<file path="src/rtl/serial_add_sched.sv">
// rtl/serial_add_sched.sv - round-robin scheduler sharing one bit-serial adder among N requesters
// Optional SERIAL_ADD_SCHED_STATS_EN adds a saturating op_count output.
module serial_add_sched #(
  parameter int N       = 4,
  parameter int ADD_LAT = 10,
  parameter int W       = 8
) (
  input  logic           clk,
  input  logic           rst,
  input  logic [N-1:0]   req,
  input  logic [N*W-1:0] a_in,
  input  logic [N*W-1:0] b_in,
  output logic [N-1:0]   ack,
  output logic [W-1:0]   res,
  output logic [N-1:0]   res_valid,
  output logic           busy,
  output logic [W-1:0]   add_a,
  output logic [W-1:0]   add_b,
  output logic           add_start,
  output logic           add_clr,
  input  logic [W-1:0]   add_out
`ifdef SERIAL_ADD_SCHED_STATS_EN
  ,
  output logic [15:0]    op_count
`endif
);

  localparam int IW = (N > 1) ? $clog2(N) : 1;
  localparam int CW = (ADD_LAT > 1) ? $clog2(ADD_LAT) : 1;

  typedef enum logic [2:0] {
    S_IDLE,
    S_ISSUE,
    S_WAIT,
    S_CAPTURE,
    S_RELEASE
  } state_t;

  state_t         r_state;
  state_t         w_state_nxt;
  logic [IW-1:0]  r_rr_ptr;
  logic [IW-1:0]  r_idx;
  logic [CW-1:0]  r_cnt;
  logic [W-1:0]   r_add_a;
  logic [W-1:0]   r_add_b;
  logic [W-1:0]   r_res;
  logic           w_found;
  logic [IW-1:0]  w_sel;
  logic [N-1:0]   w_onehot;
  int             w_j;

  // First requester at or above rr_ptr, wrapping, so the last-served index has lowest priority.
  always_comb begin
    w_found = 1'b0;
    w_sel   = r_rr_ptr;
    w_j     = 0;
    for (int k = 0; k < N; k++) begin
      w_j = int'(r_rr_ptr) + k;
      if (w_j >= N) w_j = w_j - N;
      if (!w_found && req[w_j]) begin
        w_found = 1'b1;
        w_sel   = IW'(w_j);
      end
    end
  end

  assign w_onehot = {{(N-1){1'b0}}, 1'b1} << r_idx;

  always_ff @(posedge clk or posedge rst) begin
    if (rst) r_state <= S_IDLE;
    else     r_state <= w_state_nxt;
  end

  always_comb begin
    w_state_nxt = r_state;
    ack         = '0;
    res_valid   = '0;
    add_start   = 1'b0;
    add_clr     = 1'b0;
    busy        = (r_state != S_IDLE);
    case (r_state)
      S_IDLE:    if (w_found) w_state_nxt = S_ISSUE;
      S_ISSUE: begin
        add_start   = 1'b1;
        ack         = w_onehot;
        w_state_nxt = S_WAIT;
      end
      // Leaving when the count is about to hit ADD_LAT-1 puts CAPTURE ADD_LAT cycles after ISSUE.
      S_WAIT:    if (r_cnt == CW'(ADD_LAT - 2)) w_state_nxt = S_CAPTURE;
      S_CAPTURE: w_state_nxt = S_RELEASE;
      S_RELEASE: begin
        res_valid   = w_onehot;
        add_clr     = 1'b1;
        w_state_nxt = S_IDLE;
      end
      default:   w_state_nxt = S_IDLE;
    endcase
  end

  always_ff @(posedge clk or posedge rst) begin
    if (rst) begin
      r_rr_ptr <= '0;
      r_idx    <= '0;
      r_cnt    <= '0;
      r_add_a  <= '0;
      r_add_b  <= '0;
      r_res    <= '0;
    end else begin
      case (r_state)
        S_IDLE: begin
          if (w_found) begin
            r_add_a <= a_in[int'(w_sel)*W +: W];
            r_add_b <= b_in[int'(w_sel)*W +: W];
            r_idx   <= w_sel;
          end
        end
        S_ISSUE:   r_cnt <= '0;
        S_WAIT:    r_cnt <= r_cnt + 1'b1;
        S_CAPTURE: r_res <= add_out;
        S_RELEASE: r_rr_ptr <= (r_idx == IW'(N - 1)) ? '0 : r_idx + 1'b1;
        default:   r_cnt <= '0;
      endcase
    end
  end

  assign add_a = r_add_a;
  assign add_b = r_add_b;
  assign res   = r_res;

`ifdef SERIAL_ADD_SCHED_STATS_EN
  logic [15:0] r_op_count;

  always_ff @(posedge clk or posedge rst) begin
    if (rst)                                                r_op_count <= '0;
    else if (r_state == S_RELEASE && r_op_count != 16'hFFFF) r_op_count <= r_op_count + 16'd1;
  end

  assign op_count = r_op_count;
`endif

endmodule

</file>
<file path="config.mk">
export PLATFORM = ihp-sg13g2
export DESIGN_NAME = serial_add_sched
export DESIGN_NICKNAME = d
export VERILOG_FILES = /design/src/rtl/serial_add_sched.sv
export SDC_FILE = /design/constraint.sdc
export NUM_CORES = 1
export LEC_CHECK = 0
export BUFFER_PORTS_ARGS = -buffer_cell sg13g2_buf_2
export CORE_MARGIN = 25
export CORE_UTILIZATION = 40
export CTS_BUF_LIST = sg13g2_buf_8
export CTS_CLUSTER_DIAMETER = 60
export DETAILED_ROUTE_END_ITERATION = 8
export HOLD_SLACK_MARGIN = 0.15
export PLACE_DENSITY = 0.66
export SLEW_MARGIN = 20
export SYNTH_ARGS = -nofsm -noshare
export SYNTH_HDL_FRONTEND = slang
export SYNTH_SLANG_ARGS = --single-unit
</file>
<file path="constraint.sdc">
create_clock -name clk -period 1.25 [get_ports clk]
set_input_delay 0.25 -clock clk [delete_from_list [all_inputs] [get_ports clk]]
set_output_delay 0.25 -clock clk [all_outputs]
set_load 0.01 [all_outputs]
</file>
==> results of run 1 <==
## cell usage in the layout (no fill, tap or decap)
cell type,n
xnor2_1,1
a21oi_2,1
nand2_1,8
nor2_1,12
or3_1,1
nor2b_2,1
nand2b_2,1
dfrbpq_2,1
buf_8,13
mux2_1,9
dfrbpq_1,34
nor2_2,2
nor3_1,2
nand2_2,1
nand4_1,3
inv_1,13
nor4_2,1
nand2b_1,3
nor2b_1,21
nand3_1,4
or2_1,1
buf_1,29
a221oi_1,16
a22oi_1,17
a21oi_1,20
o21ai_1,10
buf_2,125
buf_4,5
a21o_1,2
and3_1,1
nand3b_1,3
and4_1,17
and2_1,19
## registers in the layout (all words and copies together) (netlist names)
register and flops:
add_a 8, add_b 8, res 8, r_cnt 4
r_state 3, r_idx 2, r_rr_ptr 2
## worst max-delay path: cells and delay by family, from the launching register on
family	cells	cell delay (ns)
and+or+nand+nor	2	0.19
DFF	1	0.23
buffers and inverters	3	0.32
## report_power, final
group          internal, mW  total (mW)  switching (mW)
logic                  1.20        2.30            1.10
clock network         0.540       0.869           0.329
registers              2.27        2.51           0.247
## stage by stage
step / worst slack (ns) / hold WS [ns] / instance area, sq um
final: 0.0850 / 0.269 / 5440
after global routing: -0.00109 / 0.257 / 5440
after CTS: 0.00409 / 0.260 / 5390
after detailed placement: -0.0662 / 0.297 / 5150
after global placement: -0.0217 / 0.295 / 5150
after floorplan: 0.150 / 0.280 / 4000
## area by class of cell
cell class	count	area share, %
sequential	35	31.5
clock buffer	9	3.90
clock inverter	5	0.500
timing repair buffer	163	27.8
multi-input combinational	177	35.5
inverter	8	0.800
## worst min-delay path by stage
stage	from	end	slack, ns	cells past startpoint
after floorplan	r_rr_ptr[0]	r_rr_ptr[0]	0.28	2
after global placement	add_a[7]	add_a[7]	0.29	2
after detailed placement	add_a[6]	add_a[6]	0.30	2
after CTS	add_out[7]	res[7]	0.26	2
after global routing	add_out[7]	res[7]	0.26	2
final	add_out[7]	res[7]	0.27	2
## cells by family after synthesis
| group | Yosys count | share of synthesized area, % |
|---|---|---|
| DFF | 35 | 42.9 |
| muxes | 9 | 4.08 |
| xor gates and xnor gates | 1 | 0.363 |
| AOI/OAI and AO/OA | 66 | 18.2 |
| buffers and inverters | 29 | 9.21 |
| and+or+nand+nor | 101 | 25.2 |
## what timing repair did
action,in CTS,in global routing
setup buffers,0,4
setup endpoints to repair,0,24
hold endpoints to repair,0,0
resized for setup,0,4
## metal layers
layer / vias to the layer above / share of wire [%]
Metal3: 26 / 47
Metal5: - / 0.090
Metal2: 1010 / 52
Metal4: 4 / 0.81
Metal1: 1223 / -
==> impl_summary.md, run 1 <==
Detailed routing
The post-route antenna net violation count is 0. The DRC violation total after the first TritonRoute iteration is 105. Dividing the detail-routed wire length by the instance count gives around 28 um. Summed over all layers, the routed wires come to between 10,000 and 15,000 um. The total Metal4 wirelength after detailed routing is 90 um. The routed via count is 2,263. Wire segments on Metal3 add up to 5210 um in the final route.

For this block, wires on Metal2 add up to between 5000 and 6000 um. After detailed routing, the number of vias per cell comes to 5.70. The first TritonRoute pass finished after 4 iterations. The DRC violations left is 0.

Synthesis
A synthesized cell averages 16.6 sq um. The sequential-to-total area share from yosys stat is between 40% and 50%. The distinct cell type count after synthesis is 30.

By area the synthesized netlist is led by dfrbpq_1 (43%), and4_1 (6.2%), a221oi_1 (5.8%). Synthesis handed over a netlist of ~240 instances. The cell area after synthesis is 0.00400 sq mm.

The number of storage elements in the synthesis netlist is 35. The cell with the most instances after synthesis is dfrbpq_1. The warning count from the yosys run is 1. The area fraction of the dominant cell type after synthesis is 42.9%.

The cell type contributing the most total cell area after synthesis is dfrbpq_1. Counting instances in the post-synthesis netlist gives the leading cell types as dfrbpq_1 (35), nor2b_1 (21), a21oi_1 (20), and2_1 (19). For this run, the leading register cell type out of synthesis is dfrbpq_1. The synthesized net count is 319.

Clock network
CTS built an H-tree with a depth of 3. The root buffer cell chosen for the clock tree is buf_8. The clock passes through at most 2 buffers. For this design, the sink count on the clock tree is 35.

Counting the buffers created by CTS gives 9. TritonCTS built the clock tree. In this run, post-CTS hold repair placed 0 buffers. Clock-pin slew was measured on the worst setup and hold paths at ~0.03 ns. Clock latency on the worst-skew pair, taken at its later pin, is ~0.17 ns.

Critical path
The slowest cell on the critical path is dfrbpq_1. The depth of the most critical reg-to-reg path is 6. In this run the critical register-to-register path is captured at add_a[0]. The sort of element at the start of the critical path is a flop. The critical path capture point is ack[0]. The source of the critical timing path is r_state[1]. The critical path data arrival time is 0.91 ns. The worst setup path is captured at an output pin. The critical path is of the flop to output pin type. Traced cell by cell, the critical path runs through inv_1, nand3b_1, buf_4, nor3_1, buf_2.

The reg-to-reg critical path startpoint is r_state[0]. The maximum cell stage delay along the critical path is 0.23 ns. The data required time of the worst path is 1.00 ns.

In this run the register-to-register setup slack is 0.10 ns. In this run the worst path has a maximum fanout of 6.

Job
The max-cap check violation count is 0.

Global routing
The largest net degree at the start of global routing is 9. Global routing used 16.3% of the available Metal2 tracks. The number of antenna violations at the first check in global routing was 0.

The global routing usage on Metal4 is 0%. The residual overflow from global routing is 0. The first global-routing pass estimated 16,500 um of wire. Global routing consumed, over all layers together, just under 7% of the routing resources.

The global routing stage identified its most utilized layer as Metal2. The routing usage on Metal3 is 11.4%. The number of global-route vias before repair is 2,441.

Power
IR analysis of the VDD net gives a maximum drop of ~11 mV. For this design the static power due to leakage is 304 nW. The design draws 5.68 mW. Dividing total power by cell area gives a power density of about 1000 mW/mm^2.

Place
Port buffering added 112 buffers. The number of placed cells counting well taps is ~380. The final weighted congestion in routability-driven placement is 0.590. The detailed placement HPWL is 9260 um.

Floorplanning
The number of placed I/O pins is approximately 110. The floorplan step set the die height to 150 um. The flow inserted 0 tap cells. The site row count is 26. The chip width is 150 um. The initial utilization of the core area, before any placement, comes to 41.0%.

The total core area is 0.00977 sq mm. The die covers 0.0225 sq mm.

Timing
The max-fanout violation count is 0. The routed design could run at a clock period as short as 1.16 ns. The number of pins with negative max-slew slack in the final report is 0. The top achievable clock speed is 858 MHz. The slew at the pin closest to its max-slew limit is ~0.23 ns. The setup total negative slack is 0 ns. The final number of hold-violating endpoints is 0.

The worst path uses 93.2% of the clock period. Headroom to the max-slew limit came out at 90.8%. The number of failing setup endpoints in the final timing report is 0.

Clock skew on the completed layout was measured at between 0.0015 and 0.002 ns.

Layout
From synthesis to final layout, the design area changed by 36.1%. The area of the multi-input gates is 0.00193 sq mm. The final core utilization is a little under three fifths. The combined flip-flop and latch cell area is approximately 0.0017 sq mm.

The antenna diode instance count is 0. The number of nets in the layout is 472. In the final layout, the share of cells above drive strength 1 is a little under two fifths.

The post-route non-filler standard cell count is 397. Counting the fill cells in the layout gives between 500 and 600.

Min path
The min-delay analysis places its worst path in the category input port to flop.

Outcome
The run finished with clean final reports.
No activity file was read; power rests on OpenSTA's default activity.
==> run 2, diff against run 1 <==
MAX_ROUTING_LAYER = Metal4   (was default)
==> impl_summary.md, run 2 (synthesized netlist as in run 1, its figures left out) <==
Outcome
Status: finished, final reports clean (unchanged).

Layout
The leading cell type in the layout, fill and taps excluded is buf_2 (unchanged). Commonest cells after routing, fill and taps aside: buf_2 (125), dfrbpq_1 (34), buf_1 (29), nor2b_1 (21), a21oi_1 (20) (unchanged). The count of filler cells inserted in the layout was 569 (unchanged). The combined flip-flop and latch cell area is 0.00172 sq mm (unchanged). The area of the multi-input gates is 0.00193 sq mm (unchanged). The share of post-route cells with drive strength above 1 is 38.0% (unchanged).

The layout overhead on the synthesized area is 36.1% (unchanged). The final design area excluding fillers is 0.00544 sq mm (unchanged). The antenna diode instance count came to 0 (unchanged). The number of nets in the layout is 472 (unchanged).

Floorplanning
The die outline area is 0.0225 sq mm (unchanged). The number of tapcells is 0 (unchanged). The chip width is 150 um (unchanged).

The number of placed I/O pins is 113 (unchanged). The chip height was 150 um (unchanged). The starting density of the core came to 41.0% (unchanged).

The total core area is 0.00977 sq mm (unchanged). The site row count was 26 (unchanged).

Critical path
The kind of cell with the highest combined delay on the critical path is buffers and inverters (unchanged). The data required time of the worst path came to 1.00 ns (about the same). The buffer and inverter count on the worst path is 3 (unchanged).

The sort of element at the start of the critical path is a flop (unchanged). The type of the worst setup path is flop to output pin (unchanged). The maximum cell stage delay along the critical path was 0.23 ns (about the same). The endpoint class of the critical path was an output pin (unchanged). The critical path data arrival time is 0.92 ns (was 0.91 ns). The slowest cell on the critical path is dfrbpq_1 (unchanged). The largest fanout of any net on the critical path is 6 (unchanged). CP cell instances: inv_1, nand3b_1, buf_4, nor3_1, buf_2 (unchanged).

Global routing
The number of global-route vias before repair was 2,452 (was 2,441). The global-route usage over all layers came to 9.44% (was 6.79%). The number of antenna violations at the first check in global routing was 0 (unchanged).

The residual overflow from global routing is 0 (unchanged). The global-route wire length before repair is 16,500 um (about the same). The largest net degree at the start of global routing is 9 (unchanged).

Clock network
The number of buffers on the longest clock path is 2 (unchanged). The number of buffers created by CTS is 9 (unchanged). The clock tree from TritonCTS is built (unchanged).

The clock root buffer master is buf_8 (unchanged). The level count of the clock H-tree came to 3 (unchanged). The clock sink total is 35 (unchanged). The hold buffer count at CTS is 0 (unchanged).

The clock insertion delay at the later pin of the skew report is 0.17 ns (about the same). The clock slew seen by the registers of the worst setup and hold paths came to 0.03 ns (about the same).

Detailed routing
The Metal3 wire length came to 5200 um (was 5210 um). The DRC violation total after the first TritonRoute iteration came to 147 (was 105). The mean routed wirelength per cell is 27.8 um (was 27.9 um). The total length of routed wires is 11,000 um (was 11,100 um). The number of iterations in the first detailed-routing pass is 4 (unchanged). The ratio of routed vias to standard cells was 5.77 (was 5.70).

The routed length on Metal2 was 5620 um (was 5770 um). The DRC violations left is 0 (unchanged). The post-route antenna net violation count is 0 (unchanged).

The routed via count is 2,289 (was 2,263). The total Metal4 wirelength after detailed routing came to 205 um (was 90 um).

Timing
The smallest hold slack was 0.268 ns (was 0.269 ns). The final clock period utilization by the worst path is 93.2% (about the same). The final number of hold-violating endpoints was 0 (unchanged). The clock period minus worst slack is 1.17 ns (was 1.16 ns). The top achievable clock speed was 858 MHz (about the same). The number of pins with negative max-slew slack in the final report is 0 (unchanged).

The slew at the pin closest to its max-slew limit was 0.235 ns (was 0.230 ns). The remaining max-slew budget at the tightest pin came to 90.6% (was 90.8%). The number of failing setup endpoints in the final timing report is 0 (unchanged). The max-fanout violation count was 0 (unchanged). The final setup skew is 0.00172 ns (was 0.00176 ns).

Place
The detailed placement HPWL is 9260 um (unchanged). The number of buffers added on ports came to 112 (unchanged). The area after detailed placement is 0.00515 sq mm (unchanged). The final weighted congestion in routability-driven placement is 0.731 (was 0.590).

Power
The leakage power of the design is 304 nW (unchanged). The worst vdd rail ir drop is 10.9 mV (about the same). The cell area power density came to 1040 mW/mm^2 (about the same).

Min path
The path type of the worst min-delay path is input port to flop (unchanged).

Job
The max-cap check violation count is 0 (unchanged).
[run 2: final timing paths]
kind / from / to / slack, ns / depth (start not counted)
worst max-delay path: r_state[1] / ack[0] / 0.08 / 5
worst min-delay path: add_out[7] / res[7] / 0.27 / 2
worst max register to register: r_rr_ptr[0] / add_b[1] / 0.09 / 7
worst min register to register: add_a[2] / add_a[2] / 0.31 / 2
max in group asynchronous: rst / add_b[4] / 0.46 / 4
min in group asynchronous: rst / add_a[3] / 0.39 / 2
[run 2: layer usage]
layer	share of wire, %	track usage [%]
Metal4	1.9	0
Metal3	47	11.3
Metal5	0	-
Metal2	51	16.4
[run 2: area by class of cell]
| class | instances | area share (%) |
|---|---|---|
| Timing Repair Buffer | 163 | 27.8 |
| Inverter | 8 | 0.800 |
| Clock inverter | 5 | 0.500 |
| Clock buffer | 9 | 3.90 |
| Multi-Input combinational cell | 177 | 35.5 |
| Sequential cell | 35 | 31.5 |
[run 2: power by group]
group,internal [mW],switching [mW]
combinational,1.20,1.09
clock,0.540,0.330
sequential,2.27,0.248
[run 2: metrics by stage]
| stage | std cells | setup WS, ns | setup TNS (ns) | utilization [%] | total power [mW] |
|---|---|---|---|---|---|
| after global routing | 397 | -0.000721 | -0.000721 | 55.7 | 6.05 |
| final | 397 | 0.0848 | 0 | 55.7 | 5.67 |
| after global placement | 379 | -0.0217 | -0.162 | 52.7 | 4.77 |
| after CTS | 393 | 0.00409 | 0 | 55.2 | 5.69 |
| after floorplan | 241 | 0.150 | 0 | - | 4.02 |
| after detailed placement | 379 | -0.0662 | -0.699 | 52.7 | 4.81 |
[run 2: worst reg2reg max path, delay by kind of cell (launching register included)]
| family | cells | stage delay [ns] |
|---|---|---|
| DFF | 1 | 0.22 |
| AOI/OAI and AO/OA | 3 | 0.32 |
| and+or+nand+nor | 2 | 0.21 |
| buffers and inverters | 2 | 0.27 |
[run 2: timing repair]
item / 4_1_cts / 5_1_grt
setup buffers: 0 / 4
endpoints found under the setup margin: 0 / 24
resized for setup: 0 / 4
